==> src/rtl/xcore_bpu_cmt_unit.sv <==
// xcore_bpu_cmt_unit: in-order queue of fetch-time branch predictions.
// Each prediction is checked against its execute-stage resolution and the
// block emits the commit feedback for the predictor: GHR repair, BIM
// counter update, BTB write data, and a fetch flush/redirect on mispredict.
module xcore_bpu_cmt_unit #(
    parameter int WIDTH  = 32,
    parameter int GHRLEN = 2,
    parameter int DEPTH  = 4,
    parameter int CNTW   = 3
) (
    input  logic              i_sys_clk,
    input  logic              i_sys_rst,
    input  logic              i_bpu_push,
    input  logic [WIDTH-1:0]  i_bpu_pc,
    input  logic [GHRLEN-1:0] i_bpu_ghr,
    input  logic [1:0]        i_bpu_bits,
    input  logic              i_bpu_redir,
    input  logic [WIDTH-1:0]  i_bpu_target,
    input  logic              i_ex_vld,
    input  logic [2:0]        i_ex_type,
    input  logic              i_ex_taken,
    input  logic [WIDTH-1:0]  i_ex_target,
    output logic              o_cmt_req,
    output logic              o_cmt_ghr,
    output logic              o_cmt_ghr_target,
    output logic [GHRLEN-1:0] o_cmt_ghr_val,
    output logic [1:0]        o_cmt_bits,
    output logic [WIDTH-1:0]  o_wb_instr_pc,
    output logic [2:0]        o_wb_cmt_type,
    output logic [WIDTH-1:0]  o_wb_cmt_target,
    output logic              o_flush,
    output logic [WIDTH-1:0]  o_flush_pc,
    output logic              o_q_full,
    output logic              o_q_empty,
    output logic [CNTW-1:0]   o_q_cnt
);

    localparam int PW = $clog2(DEPTH);
    localparam logic [2:0] TYPE_BRANCH = 3'b001;

    typedef enum logic {
        ST_RUN   = 1'b0,
        ST_RECOV = 1'b1
    } state_t;

    state_t            state_q, state_d;
    logic [PW-1:0]     rd_q, rd_d;
    logic [PW-1:0]     wr_q, wr_d;
    logic [CNTW-1:0]   cnt_q, cnt_d;

    logic              cmt_req_q, cmt_req_d;
    logic              cmt_ghr_q, cmt_ghr_d;
    logic              cmt_ghr_target_q, cmt_ghr_target_d;
    logic [GHRLEN-1:0] cmt_ghr_val_q, cmt_ghr_val_d;
    logic [1:0]        cmt_bits_q, cmt_bits_d;
    logic [WIDTH-1:0]  wb_instr_pc_q, wb_instr_pc_d;
    logic [2:0]        wb_cmt_type_q, wb_cmt_type_d;
    logic [WIDTH-1:0]  wb_cmt_target_q, wb_cmt_target_d;
    logic              flush_q, flush_d;
    logic [WIDTH-1:0]  flush_pc_q, flush_pc_d;

    // Prediction storage, one slot per in-flight control instruction.
    logic [WIDTH-1:0]  ent_pc_q    [DEPTH];
    logic [GHRLEN-1:0] ent_ghr_q   [DEPTH];
    logic [1:0]        ent_bits_q  [DEPTH];
    logic              ent_redir_q [DEPTH];
    logic [WIDTH-1:0]  ent_tgt_q   [DEPTH];

    logic              q_full, q_empty, in_run;
    logic              pop, push_ok;
    logic [WIDTH-1:0]  head_pc, head_tgt;
    logic [GHRLEN-1:0] head_ghr;
    logic [1:0]        head_bits;
    logic              head_redir;
    logic              is_branch, taken_eff, mispredict;
    logic [1:0]        bits_upd;

    // Queue status, head fields and resolution compare.
    always_comb begin
        q_full     = (cnt_q == CNTW'(DEPTH));
        q_empty    = (cnt_q == '0);
        in_run     = (state_q == ST_RUN);
        pop        = in_run & i_ex_vld & ~q_empty;

        head_pc    = ent_pc_q[rd_q];
        head_ghr   = ent_ghr_q[rd_q];
        head_bits  = ent_bits_q[rd_q];
        head_redir = ent_redir_q[rd_q];
        head_tgt   = ent_tgt_q[rd_q];

        is_branch  = (i_ex_type == TYPE_BRANCH);
        taken_eff  = is_branch ? i_ex_taken : 1'b1;
        mispredict = (head_redir != taken_eff) |
                     (taken_eff & head_redir & (head_tgt != i_ex_target));

        // Saturating 2-bit counter for branches; jumps are always strongly taken.
        if (!is_branch) begin
            bits_upd = 2'b11;
        end else if (taken_eff) begin
            bits_upd = (head_bits == 2'b11) ? 2'b11 : head_bits + 2'b01;
        end else begin
            bits_upd = (head_bits == 2'b00) ? 2'b00 : head_bits - 2'b01;
        end

        // A push in the same cycle as a mispredict pop is wrong-path.
        push_ok = in_run & i_bpu_push & ~q_full & ~(pop & mispredict);
    end

    // Next-state for pointers, count, FSM and the registered commit bus.
    always_comb begin
        // NOTE: every signal gets a default before any branch, otherwise a path that
        // skips an assignment makes the tool infer a latch.
        state_d          = state_q;
        rd_d             = rd_q;
        wr_d             = wr_q;
        cnt_d            = cnt_q;
        cmt_req_d        = 1'b0;
        flush_d          = 1'b0;
        cmt_ghr_d        = cmt_ghr_q;
        cmt_ghr_target_d = cmt_ghr_target_q;
        cmt_ghr_val_d    = cmt_ghr_val_q;
        cmt_bits_d       = cmt_bits_q;
        wb_instr_pc_d    = wb_instr_pc_q;
        wb_cmt_type_d    = wb_cmt_type_q;
        wb_cmt_target_d  = wb_cmt_target_q;
        flush_pc_d       = flush_pc_q;

        if (state_q == ST_RECOV) begin
            state_d = ST_RUN;
        end

        if (pop) begin
            cmt_req_d        = 1'b1;
            cmt_ghr_d        = mispredict;
            cmt_ghr_target_d = taken_eff;
            // Shift the actual outcome into the history snapshot.
            cmt_ghr_val_d    = GHRLEN'({head_ghr, taken_eff});
            cmt_bits_d       = bits_upd;
            wb_instr_pc_d    = head_pc;
            wb_cmt_type_d    = i_ex_type;
            wb_cmt_target_d  = i_ex_target;
            flush_d          = mispredict;
            flush_pc_d       = taken_eff ? i_ex_target : head_pc + WIDTH'(4);
            if (mispredict) begin
                // Everything younger than the head is on the wrong path.
                state_d = ST_RECOV;
                rd_d    = wr_q;
                cnt_d   = '0;
            end else begin
                rd_d  = rd_q + PW'(1);
                cnt_d = cnt_q - CNTW'(1);
            end
        end

        if (push_ok) begin
            wr_d  = wr_q + PW'(1);
            cnt_d = cnt_d + CNTW'(1);
        end
    end

    // Control and output registers with synchronous reset.
    always_ff @(posedge i_sys_clk) begin
        // NOTE: clocked state uses non-blocking assignments so every flop samples
        // its _d value from before the edge, independent of statement order.
        if (i_sys_rst) begin
            state_q          <= ST_RUN;
            rd_q             <= '0;
            wr_q             <= '0;
            cnt_q            <= '0;
            cmt_req_q        <= 1'b0;
            cmt_ghr_q        <= 1'b0;
            cmt_ghr_target_q <= 1'b0;
            cmt_ghr_val_q    <= '0;
            cmt_bits_q       <= '0;
            wb_instr_pc_q    <= '0;
            wb_cmt_type_q    <= '0;
            wb_cmt_target_q  <= '0;
            flush_q          <= 1'b0;
            flush_pc_q       <= '0;
        end else begin
            state_q          <= state_d;
            rd_q             <= rd_d;
            wr_q             <= wr_d;
            cnt_q            <= cnt_d;
            cmt_req_q        <= cmt_req_d;
            cmt_ghr_q        <= cmt_ghr_d;
            cmt_ghr_target_q <= cmt_ghr_target_d;
            cmt_ghr_val_q    <= cmt_ghr_val_d;
            cmt_bits_q       <= cmt_bits_d;
            wb_instr_pc_q    <= wb_instr_pc_d;
            wb_cmt_type_q    <= wb_cmt_type_d;
            wb_cmt_target_q  <= wb_cmt_target_d;
            flush_q          <= flush_d;
            flush_pc_q       <= flush_pc_d;
        end
    end

    // Write accepted predictions into the slot at the write pointer.
    always_ff @(posedge i_sys_clk) begin
        // NOTE: the storage array has no reset; an entry is only read after it has
        // been written, because the count and pointers are reset.
        if (push_ok) begin
            ent_pc_q[wr_q]    <= i_bpu_pc;
            ent_ghr_q[wr_q]   <= i_bpu_ghr;
            ent_bits_q[wr_q]  <= i_bpu_bits;
            ent_redir_q[wr_q] <= i_bpu_redir;
            ent_tgt_q[wr_q]   <= i_bpu_target;
        end
    end

    assign o_cmt_req        = cmt_req_q;
    assign o_cmt_ghr        = cmt_ghr_q;
    assign o_cmt_ghr_target = cmt_ghr_target_q;
    assign o_cmt_ghr_val    = cmt_ghr_val_q;
    assign o_cmt_bits       = cmt_bits_q;
    assign o_wb_instr_pc    = wb_instr_pc_q;
    assign o_wb_cmt_type    = wb_cmt_type_q;
    assign o_wb_cmt_target  = wb_cmt_target_q;
    assign o_flush          = flush_q;
    assign o_flush_pc       = flush_pc_q;
    assign o_q_full         = q_full;
    assign o_q_empty        = q_empty;
    assign o_q_cnt          = cnt_q;

endmodule

==> config.mk <==
export PLATFORM = ihp-sg13g2
export DESIGN_NAME = xcore_bpu_cmt_unit
export DESIGN_NICKNAME = d
export VERILOG_FILES = /design/src/rtl/xcore_bpu_cmt_unit.sv
export SDC_FILE = /design/constraint.sdc
export NUM_CORES = 1
export LEC_CHECK = 0
export BUFFER_PORTS_ARGS = -buffer_cell sg13g2_buf_2
export CORE_MARGIN = 18
export CORE_UTILIZATION = 58
export DETAILED_ROUTE_END_ITERATION = 6
export GPL_TIMING_DRIVEN = 0
export PLACE_DENSITY = 0.81
export SKIP_CTS_REPAIR_TIMING = 1
export SLEW_MARGIN = 20
export SYNTH_ARGS = -nofsm -noshare
export SYNTH_HDL_FRONTEND = slang
export SYNTH_SLANG_ARGS = --single-unit
==> constraint.sdc <==
create_clock -name i_sys_clk -period 2.35 [get_ports i_sys_clk]
set_input_delay 0.47 -clock i_sys_clk [delete_from_list [all_inputs] [get_ports i_sys_clk]]
set_output_delay 0.47 -clock i_sys_clk [all_outputs]
set_load 0.02 [all_outputs]
==> results of run 1 <==
==> worst max path at each step <==
stage | endpoint | slack, ns
floorplan | ent_tgt_q[3][20]$_DFFE_PP_ | 0.46
global placement | ent_tgt_q[1][17]$_DFFE_PP_ | -0.07
detailed placement | ent_tgt_q[2][29]$_DFFE_PP_ | -1.61
CTS | ent_tgt_q[2][29]$_DFFE_PP_ | -1.62
global route | o_wb_instr_pc[14]$_SDFFE_PP0P_ | -0.31
finish | ent_tgt_q[1][30]$_DFFE_PP_ | -0.16
==> routing by layer <==
metal / global-route usage (%) / vias up / routed length (um)
Metal1: - / 6946 / -
Metal2: 33.0 / 7250 / 44800
Metal3: 21.1 / 945 / 37300
Metal4: 1.57 / 54 / 9110
Metal5: 0.0537 / - / 368
==> cell usage in the layout (no fill, tap or decap) <==
| cell type | netlist | layout |
|---|---|---|
| xor2_1 | 24 | 24 |
| nor4_2 | 2 | 5 |
| or4_1 | 1 | 1 |
| or3_1 | 2 | 2 |
| mux2_1 | 301 | 301 |
| nand2_1 | 185 | 185 |
| a221oi_1 | 7 | 7 |
| dfrbpq_1 | 387 | 385 |
| o21ai_1 | 45 | 45 |
| nand3b_1 | 4 | 4 |
| nor4_1 | 12 | 9 |
| a22oi_1 | 11 | 11 |
| mux4_1 | 56 | 56 |
| and3_1 | 7 | 7 |
| buf_4 | 15 | 22 |
| xnor2_1 | 27 | 27 |
| nor3_1 | 24 | 24 |
| inv_1 | 25 | 24 |
| nand3_1 | 14 | 14 |
| and2_1 | 5 | 5 |
| nor2_1 | 51 | 51 |
| inv_2 | 1 | 2 |
| buf_8 | 23 | 57 |
| buf_16 | 5 | 101 |
| a21o_1 | 3 | 3 |
| nor2b_1 | 17 | 17 |
| nand2b_1 | 13 | 13 |
| dfrbpq_2 | 0 | 2 |
| or2_1 | 10 | 10 |
| buf_1 | 70 | 171 |
| a21oi_1 | 119 | 117 |
| tiehi | 1 | 387 |
| nand4_1 | 12 | 12 |
| and4_1 | 5 | 5 |
| a21oi_2 | 0 | 2 |
| buf_2 | 20 | 232 |
==> critical path: stages, from the launching register on <==
cell	delay (ns)
dfrbpq_2	0.20
buf_16	0.09
buf_8	0.07
buf_4	0.15
buf_8	0.12
buf_4	0.16
mux4_1	0.21
nand2b_1	0.08
nand4_1	0.12
nor4_1	0.18
and4_1	0.22
buf_8	0.10
o21ai_1	0.08
buf_4	0.12
buf_8	0.09
buf_16	0.08
buf_16	0.07
buf_16	0.08
mux2_1	0.14
==> where the power goes <==
part           internal, W  switching, W
clock              0.00378       0.00201
sequential          0.0119      0.000880
combinational      0.00236       0.00200
==> registers in the layout, summed over array words and instances, names as in the netlist, named ones only <==
register,cells
ent_redir_q,4
ent_pc_q,128
o_wb_cmt_target,32
rd_q,2
o_cmt_ghr_target,1
ent_ghr_q,4
o_q_cnt,3
state_q,1
ent_bits_q,8
wr_q,2
o_cmt_ghr_val,1
o_cmt_bits,2
o_cmt_req,1
o_flush_pc,32
ent_tgt_q,128
o_cmt_ghr,1
o_wb_instr_pc,32
o_wb_cmt_type,3
==> stage by stage <==
| stage | power, W | TNS, ns | utilization [%] | instance area, um^2 |
|---|---|---|---|---|
| 3_5_place_dp | 0.0164 | -354.61 | 68.2 | 39200 |
| 4_1_cts | 0.0221 | -361.62 | 73.1 | 42000 |
| 5_1_grt | 0.0234 | -48.71 | 77.7 | 44700 |
| 3_3_place_gp | 0.0161 | -6.77 | 67.1 | 38600 |
| 6_report | 0.0229 | -17.39 | 77.7 | 44700 |
| 2_1_floorplan | 0.0151 | 0 | - | 36700 |
==> layout make-up <==
class | count | area (um^2)
buffer | 125 | 1950
clock buffer | 66 | 2800
fill | 2004 | 12800
inverter | 26 | 145
multi-input combinational | 957 | 13100
sequential | 387 | 19000
tie | 387 | 2810
timing repair buffer | 392 | 4840
==> cells by family after synthesis <==
group | after synthesis
AO/OA/AOI/OAI | 185
XOR/XNOR | 51
buffers and inverters | 159
flip-flops | 387
multiplexers | 357
other | 1
AND/OR/NAND/NOR | 364
==> summary.md, run 1 <==
| Metric | Value |
|---|---|
| Port Buffers | `210` |
| CTS tree | `built` |
| RSZ-0062 raised after global routing | `true` |
| Hold Crit Start | `o_wb_cmt_target[10]$_SDFFE_PP0P_` |
| Max VDD drop | `28.5 mV` |
| Worst Path Arrival | `2.72 ns` |
| Initial antenna violation count | `0` |
| Initial DRT Pass Iterations | `5` |
| Vias/cell | `6.49` |
| FP Rows | `63` |
| P per Cell Area | `513 nW/um^2` |
| Fin nets | `2,443` |
| DRC | `0` |
| Yosys cell types | `34` |
| Post-route antenna net violation count | `0` |
| Post-synthesis compound-gate area fraction | `5.15%` |
| Worst-path fanout max | `8` |
| Clk buf depth | `3` |
| Routed len/inst | `39.1 um` |
| Fin worst setup slack | `-0.156 ns` |
| Clock Latency Late Sink | `0.34 ns` |
| Mapped Cells | `1,504` |
| XOR/XNOR share of the synthesized area | `2.18%` |
| Synthesized area per cell | `22.5 um^2` |
| Fin cells | `2,340` |
| Top-count cell post-synth | `dfrbpq_1` |
| Yosys top cell area share | `55.9%` |
| Sequential fraction of the synthesis area | `55.9%` |
| Well Taps | `0` |
| First-pass GRT wire length | `117,000 um` |
| Ant diodes | `0` |
| WS Path Type | `flop to flop` |
| Post-synthesis mux area share | `22.4%` |
| F_max | `399 MHz` |
| WHS Path Cells | `2` |
| Period utilization | `107%` |
| Slew Limit Headroom | `86.4%` |
| Gpl congestion | `0.509` |
| Critical Path RT | `2.56 ns` |
| Die ar. | `77,100 um^2` |
| CP startpoint kind | `flop` |
| Cell Area, Synth | `33,900 um^2` |
| Post-DP HPWL | `65,700 um` |
| CTS Buf Count | `58` |
| Post-synth top cells | `dfrbpq_1 (387), mux2_1 (301), nand2_1 (185)` |
| WHS | `0.294 ns` |
| Status | `finished with violations` |
| Dominant register cell in the synthesized netlist | `dfrbpq_1` |
| Vias | `15,195` |
| FF-to-FF setup slack | `-0.16 ns` |
| Grt ovf | `0` |
| Synth warnings | `2` |
| Area growth from synthesis to layout | `31.8%` |
| Largest family of logic cells by synthesized area | `multiplexers` |
| Max Cap Viol | `0` |
| Crit path capture type | `flop` |
| Die width | `278 um` |
| Min Tclk post-route | `2.51 ns` |
| Failing checks | `negative setup slack` |
| Gr usage total | `13.6%` |
| Final Hold Fails | `0` |
| Largest net degree at the start of global routing | `9` |
| DRT Wirelength | `91,600 um` |
| Worst min-delay path endpoint | `o_wb_cmt_target[10]$_SDFFE_PP0P_` |
| Max-fanout violation count | `0` |
| Setup Viol. Count Final | `231` |
| Die Ht | `278 um` |
| Cells after DPL | `2,188` |
| Detailed Route Iter0 Violations | `1,372` |
| Top Ports | `221` |
| Initial Utilization | `58.9%` |
| Layout cell share with drive strength beyond 1 | `18.1%` |
| Yosys top cell by area | `dfrbpq_1` |
| Num Clock Sinks | `387` |
| Clk root buf | `buf_8` |
| R2r worst-path depth | `18` |
| Post-place setup slack | `-1.61 ns` |
| Worst slew pin tran | `0.341 ns` |
| Simple-gate area share of the yosys netlist | `8.92%` |
| Clk_skew | `0.0110 ns` |
| R2R Path End | `ent_tgt_q[1][30]$_DFFE_PP_` |
| Leak | `1220 nW` |
| Vias in the first global route | `14,432` |
| HP Class | `flop to flop` |
| Core area | `57,500 um^2` |
| H-tree depth | `3` |
| Slew Limit Fails | `0` |
| Top area cells in the synthesized netlist | `dfrbpq_1 (56%), mux2_1 (16%), mux4_1 (6.3%)` |
| Seq cells post-synth | `387` |
| Clock slew at reported path FFs | `0.03 ns` |
Note: power is estimated with default switching activity, not from simulation.
==> inputs of run 2 (changes only) <==
--- a/config.mk
+++ b/config.mk
@@ -5,7 +5,7 @@
 export SDC_FILE = /design/constraint.sdc
 export NUM_CORES = 1
 export LEC_CHECK = 0
-export BUFFER_PORTS_ARGS = -buffer_cell sg13g2_buf_2
+export BUFFER_PORTS_ARGS = -buffer_cell sg13g2_buf_1
 export CORE_MARGIN = 18
 export CORE_UTILIZATION = 58
 export DETAILED_ROUTE_END_ITERATION = 6
==> summary.md, run 2 (synthesized netlist as in run 1, its figures left out) <==
| Metric | Value |
|---|---|
| Routed len/inst | `38.2 um` |
| Port Buffers | `210` |
| H-tree depth | `3` |
| Min Tclk post-route | `2.50 ns` |
| Post-route antenna net violation count | `0` |
| FP Rows | `63` |
| Multi-input logic area | `13,200 um^2` |
| Fin util | `76.9%` |
| Well Taps | `0` |
| Gpl congestion | `0.498` |
| Die ar. | `77,100 um^2` |
| Power Total | `0.0227 W` |
| Worst Path Arrival | `2.71 ns` |
| DRC | `0` |
| Core area | `57,500 um^2` |
| Max Cap Viol | `0` |
| Gr usage total | `13.5%` |
| Leak | `1240 nW` |
| Vias in the first global route | `14,243` |
| Area growth from synthesis to layout | `30.4%` |
| Initial antenna violation count | `0` |
| Initial Utilization | `58.9%` |
| Critical Path RT | `2.56 ns` |
| Leading cell types in the layout, fill and taps excluded | `tiehi (387), dfrbpq_1 (385), buf_1 (375)` |
| DRT Wirelength | `88,900 um` |
| Vias/cell | `6.42` |
| Clk root buf | `buf_8` |
| F_max | `400 MHz` |
| Fillers | `2,014` |
| Fin cells | `2,328` |
| Largest regs | `ent_pc_q: 128 flops, ent_tgt_q: 128 flops` |
| Detailed Route Iter0 Violations | `1,324` |
| Max VDD drop | `9.00 mV` |
| Setup Viol. Count Final | `235` |
| WS Path Type | `flop to flop` |
| Worst slew pin tran | `0.321 ns` |
| Commonest non-fill, non-tap cell in the layout | `tiehi` |
| Post-DP HPWL | `65,300 um` |
| Status | `finished with violations` |
| Initial DRT Pass Iterations | `5` |
| Clk_skew | `0.0121 ns` |
| P per Cell Area | `513 nW/um^2` |
| HP Class | `flop to flop` |
| Layout cell share with drive strength beyond 1 | `8.89%` |
| FF-to-FF setup slack | `-0.15 ns` |
| Die width | `278 um` |
| Crit path capture type | `flop` |
| CP startpoint kind | `flop` |
| R2r worst-path depth | `17` |
| Clk buf depth | `3` |
| Final Hold Fails | `0` |
| Num Clock Sinks | `387` |
| Grt ovf | `0` |
| Fin nets | `2,431` |
| R2R Path End | `ent_ghr_q[2][0]$_DFFE_PP_` |
| Clock slew at reported path FFs | `0.03 ns` |
| RSZ-0062 raised after global routing | `true` |
| Die Ht | `278 um` |
| CTS Buf Count | `58` |
| First-pass GRT wire length | `116,000 um` |
| CP Capture Point | `ent_ghr_q[2][0]$_DFFE_PP_` |
| Worst-path fanout max | `8` |
| Vias | `14,940` |
| Final Cell Area | `44,200 um^2` |
| Slew Limit Fails | `0` |
| Top Ports | `221` |
| Clock Latency Late Sink | `0.34 ns` |
| Slew Limit Headroom | `87.2%` |
| Register area | `19,000 um^2` |
| Ant diodes | `0` |
| Failing checks | `negative setup slack` |
| Period utilization | `106%` |
| Max-fanout violation count | `0` |
| Fin worst setup slack | `-0.149 ns` |
| Post-DP Area | `38,900 um^2` |
| Largest net degree at the start of global routing | `9` |
| CTS tree | `built` |
| Cells after DPL | `2,188` |
## run 2: worst max-delay path: stages (launching register included)
cell,delay [ns]
dfrbpq_2,0.22
buf_16,0.10
buf_16,0.07
buf_8,0.09
mux4_1,0.17
xor2_1,0.14
nor4_2,0.19
nand4_1,0.20
nor4_1,0.21
and4_1,0.22
buf_8,0.10
o21ai_1,0.07
buf_4,0.11
buf_8,0.09
buf_16,0.07
buf_16,0.07
buf_16,0.08
mux2_1,0.16
## run 2: power by group
group,switching (W),internal (W),total (W)
registers,0.000828,0.0119,0.0127
logic,0.00196,0.00227,0.00422
clock network,0.00199,0.00378,0.00577
total,0.00477,0.0179,0.0227
## run 2: how the worst min path moves through the flow
| stage | startpoint | to | slack, ns | cells past startpoint |
|---|---|---|---|---|
| 5_1_grt | o_wb_instr_pc[11]$_SDFFE_PP0P_ | o_wb_instr_pc[11]$_SDFFE_PP0P_ | 0.31 | 2 |
| 3_5_place_dp | o_flush_pc[4]$_SDFFE_PP0P_ | o_flush_pc[4]$_SDFFE_PP0P_ | 0.29 | 2 |
| 6_report | o_wb_instr_pc[16]$_SDFFE_PP0P_ | o_wb_instr_pc[16]$_SDFFE_PP0P_ | 0.29 | 2 |
| 3_3_place_gp | o_wb_instr_pc[29]$_SDFFE_PP0P_ | o_wb_instr_pc[29]$_SDFFE_PP0P_ | 0.28 | 2 |
| 2_1_floorplan | ent_tgt_q[0][15]$_DFFE_PP_ | ent_tgt_q[0][15]$_DFFE_PP_ | 0.30 | 1 |
| 4_1_cts | o_flush_pc[4]$_SDFFE_PP0P_ | o_flush_pc[4]$_SDFFE_PP0P_ | 0.29 | 2 |
## run 2: layout make-up
type	count	area share (%)
repair buffers	379	9.67
flip-flops and latches	387	42.9
plain buffers	126	4.62
tie cells	387	6.36
multi-input cells	957	29.8
clock buffers	66	6.33
inverters	26	0.324
## run 2: metrics by stage
stage	TNS (ns)	hold slack, ns	worst slack, ns
finish	-13.64	0.294	-0.149
global route	-30.48	0.309	-0.218
CTS	-357.47	0.294	-1.66
detailed placement	-346.50	0.286	-1.60
global placement	-8.64	0.284	-0.0787
floorplan	0	0.297	0.464
## run 2: layer usage
metal	vias up	wire length, um	GRT usage [%]	share of wire [%]
Metal2	7080	43600	33.5	49
Metal1	6907	-	-	-
Metal4	24	8530	0.935	9.6
Metal5	-	155	0.0984	0.17
Metal3	929	36600	20.9	41
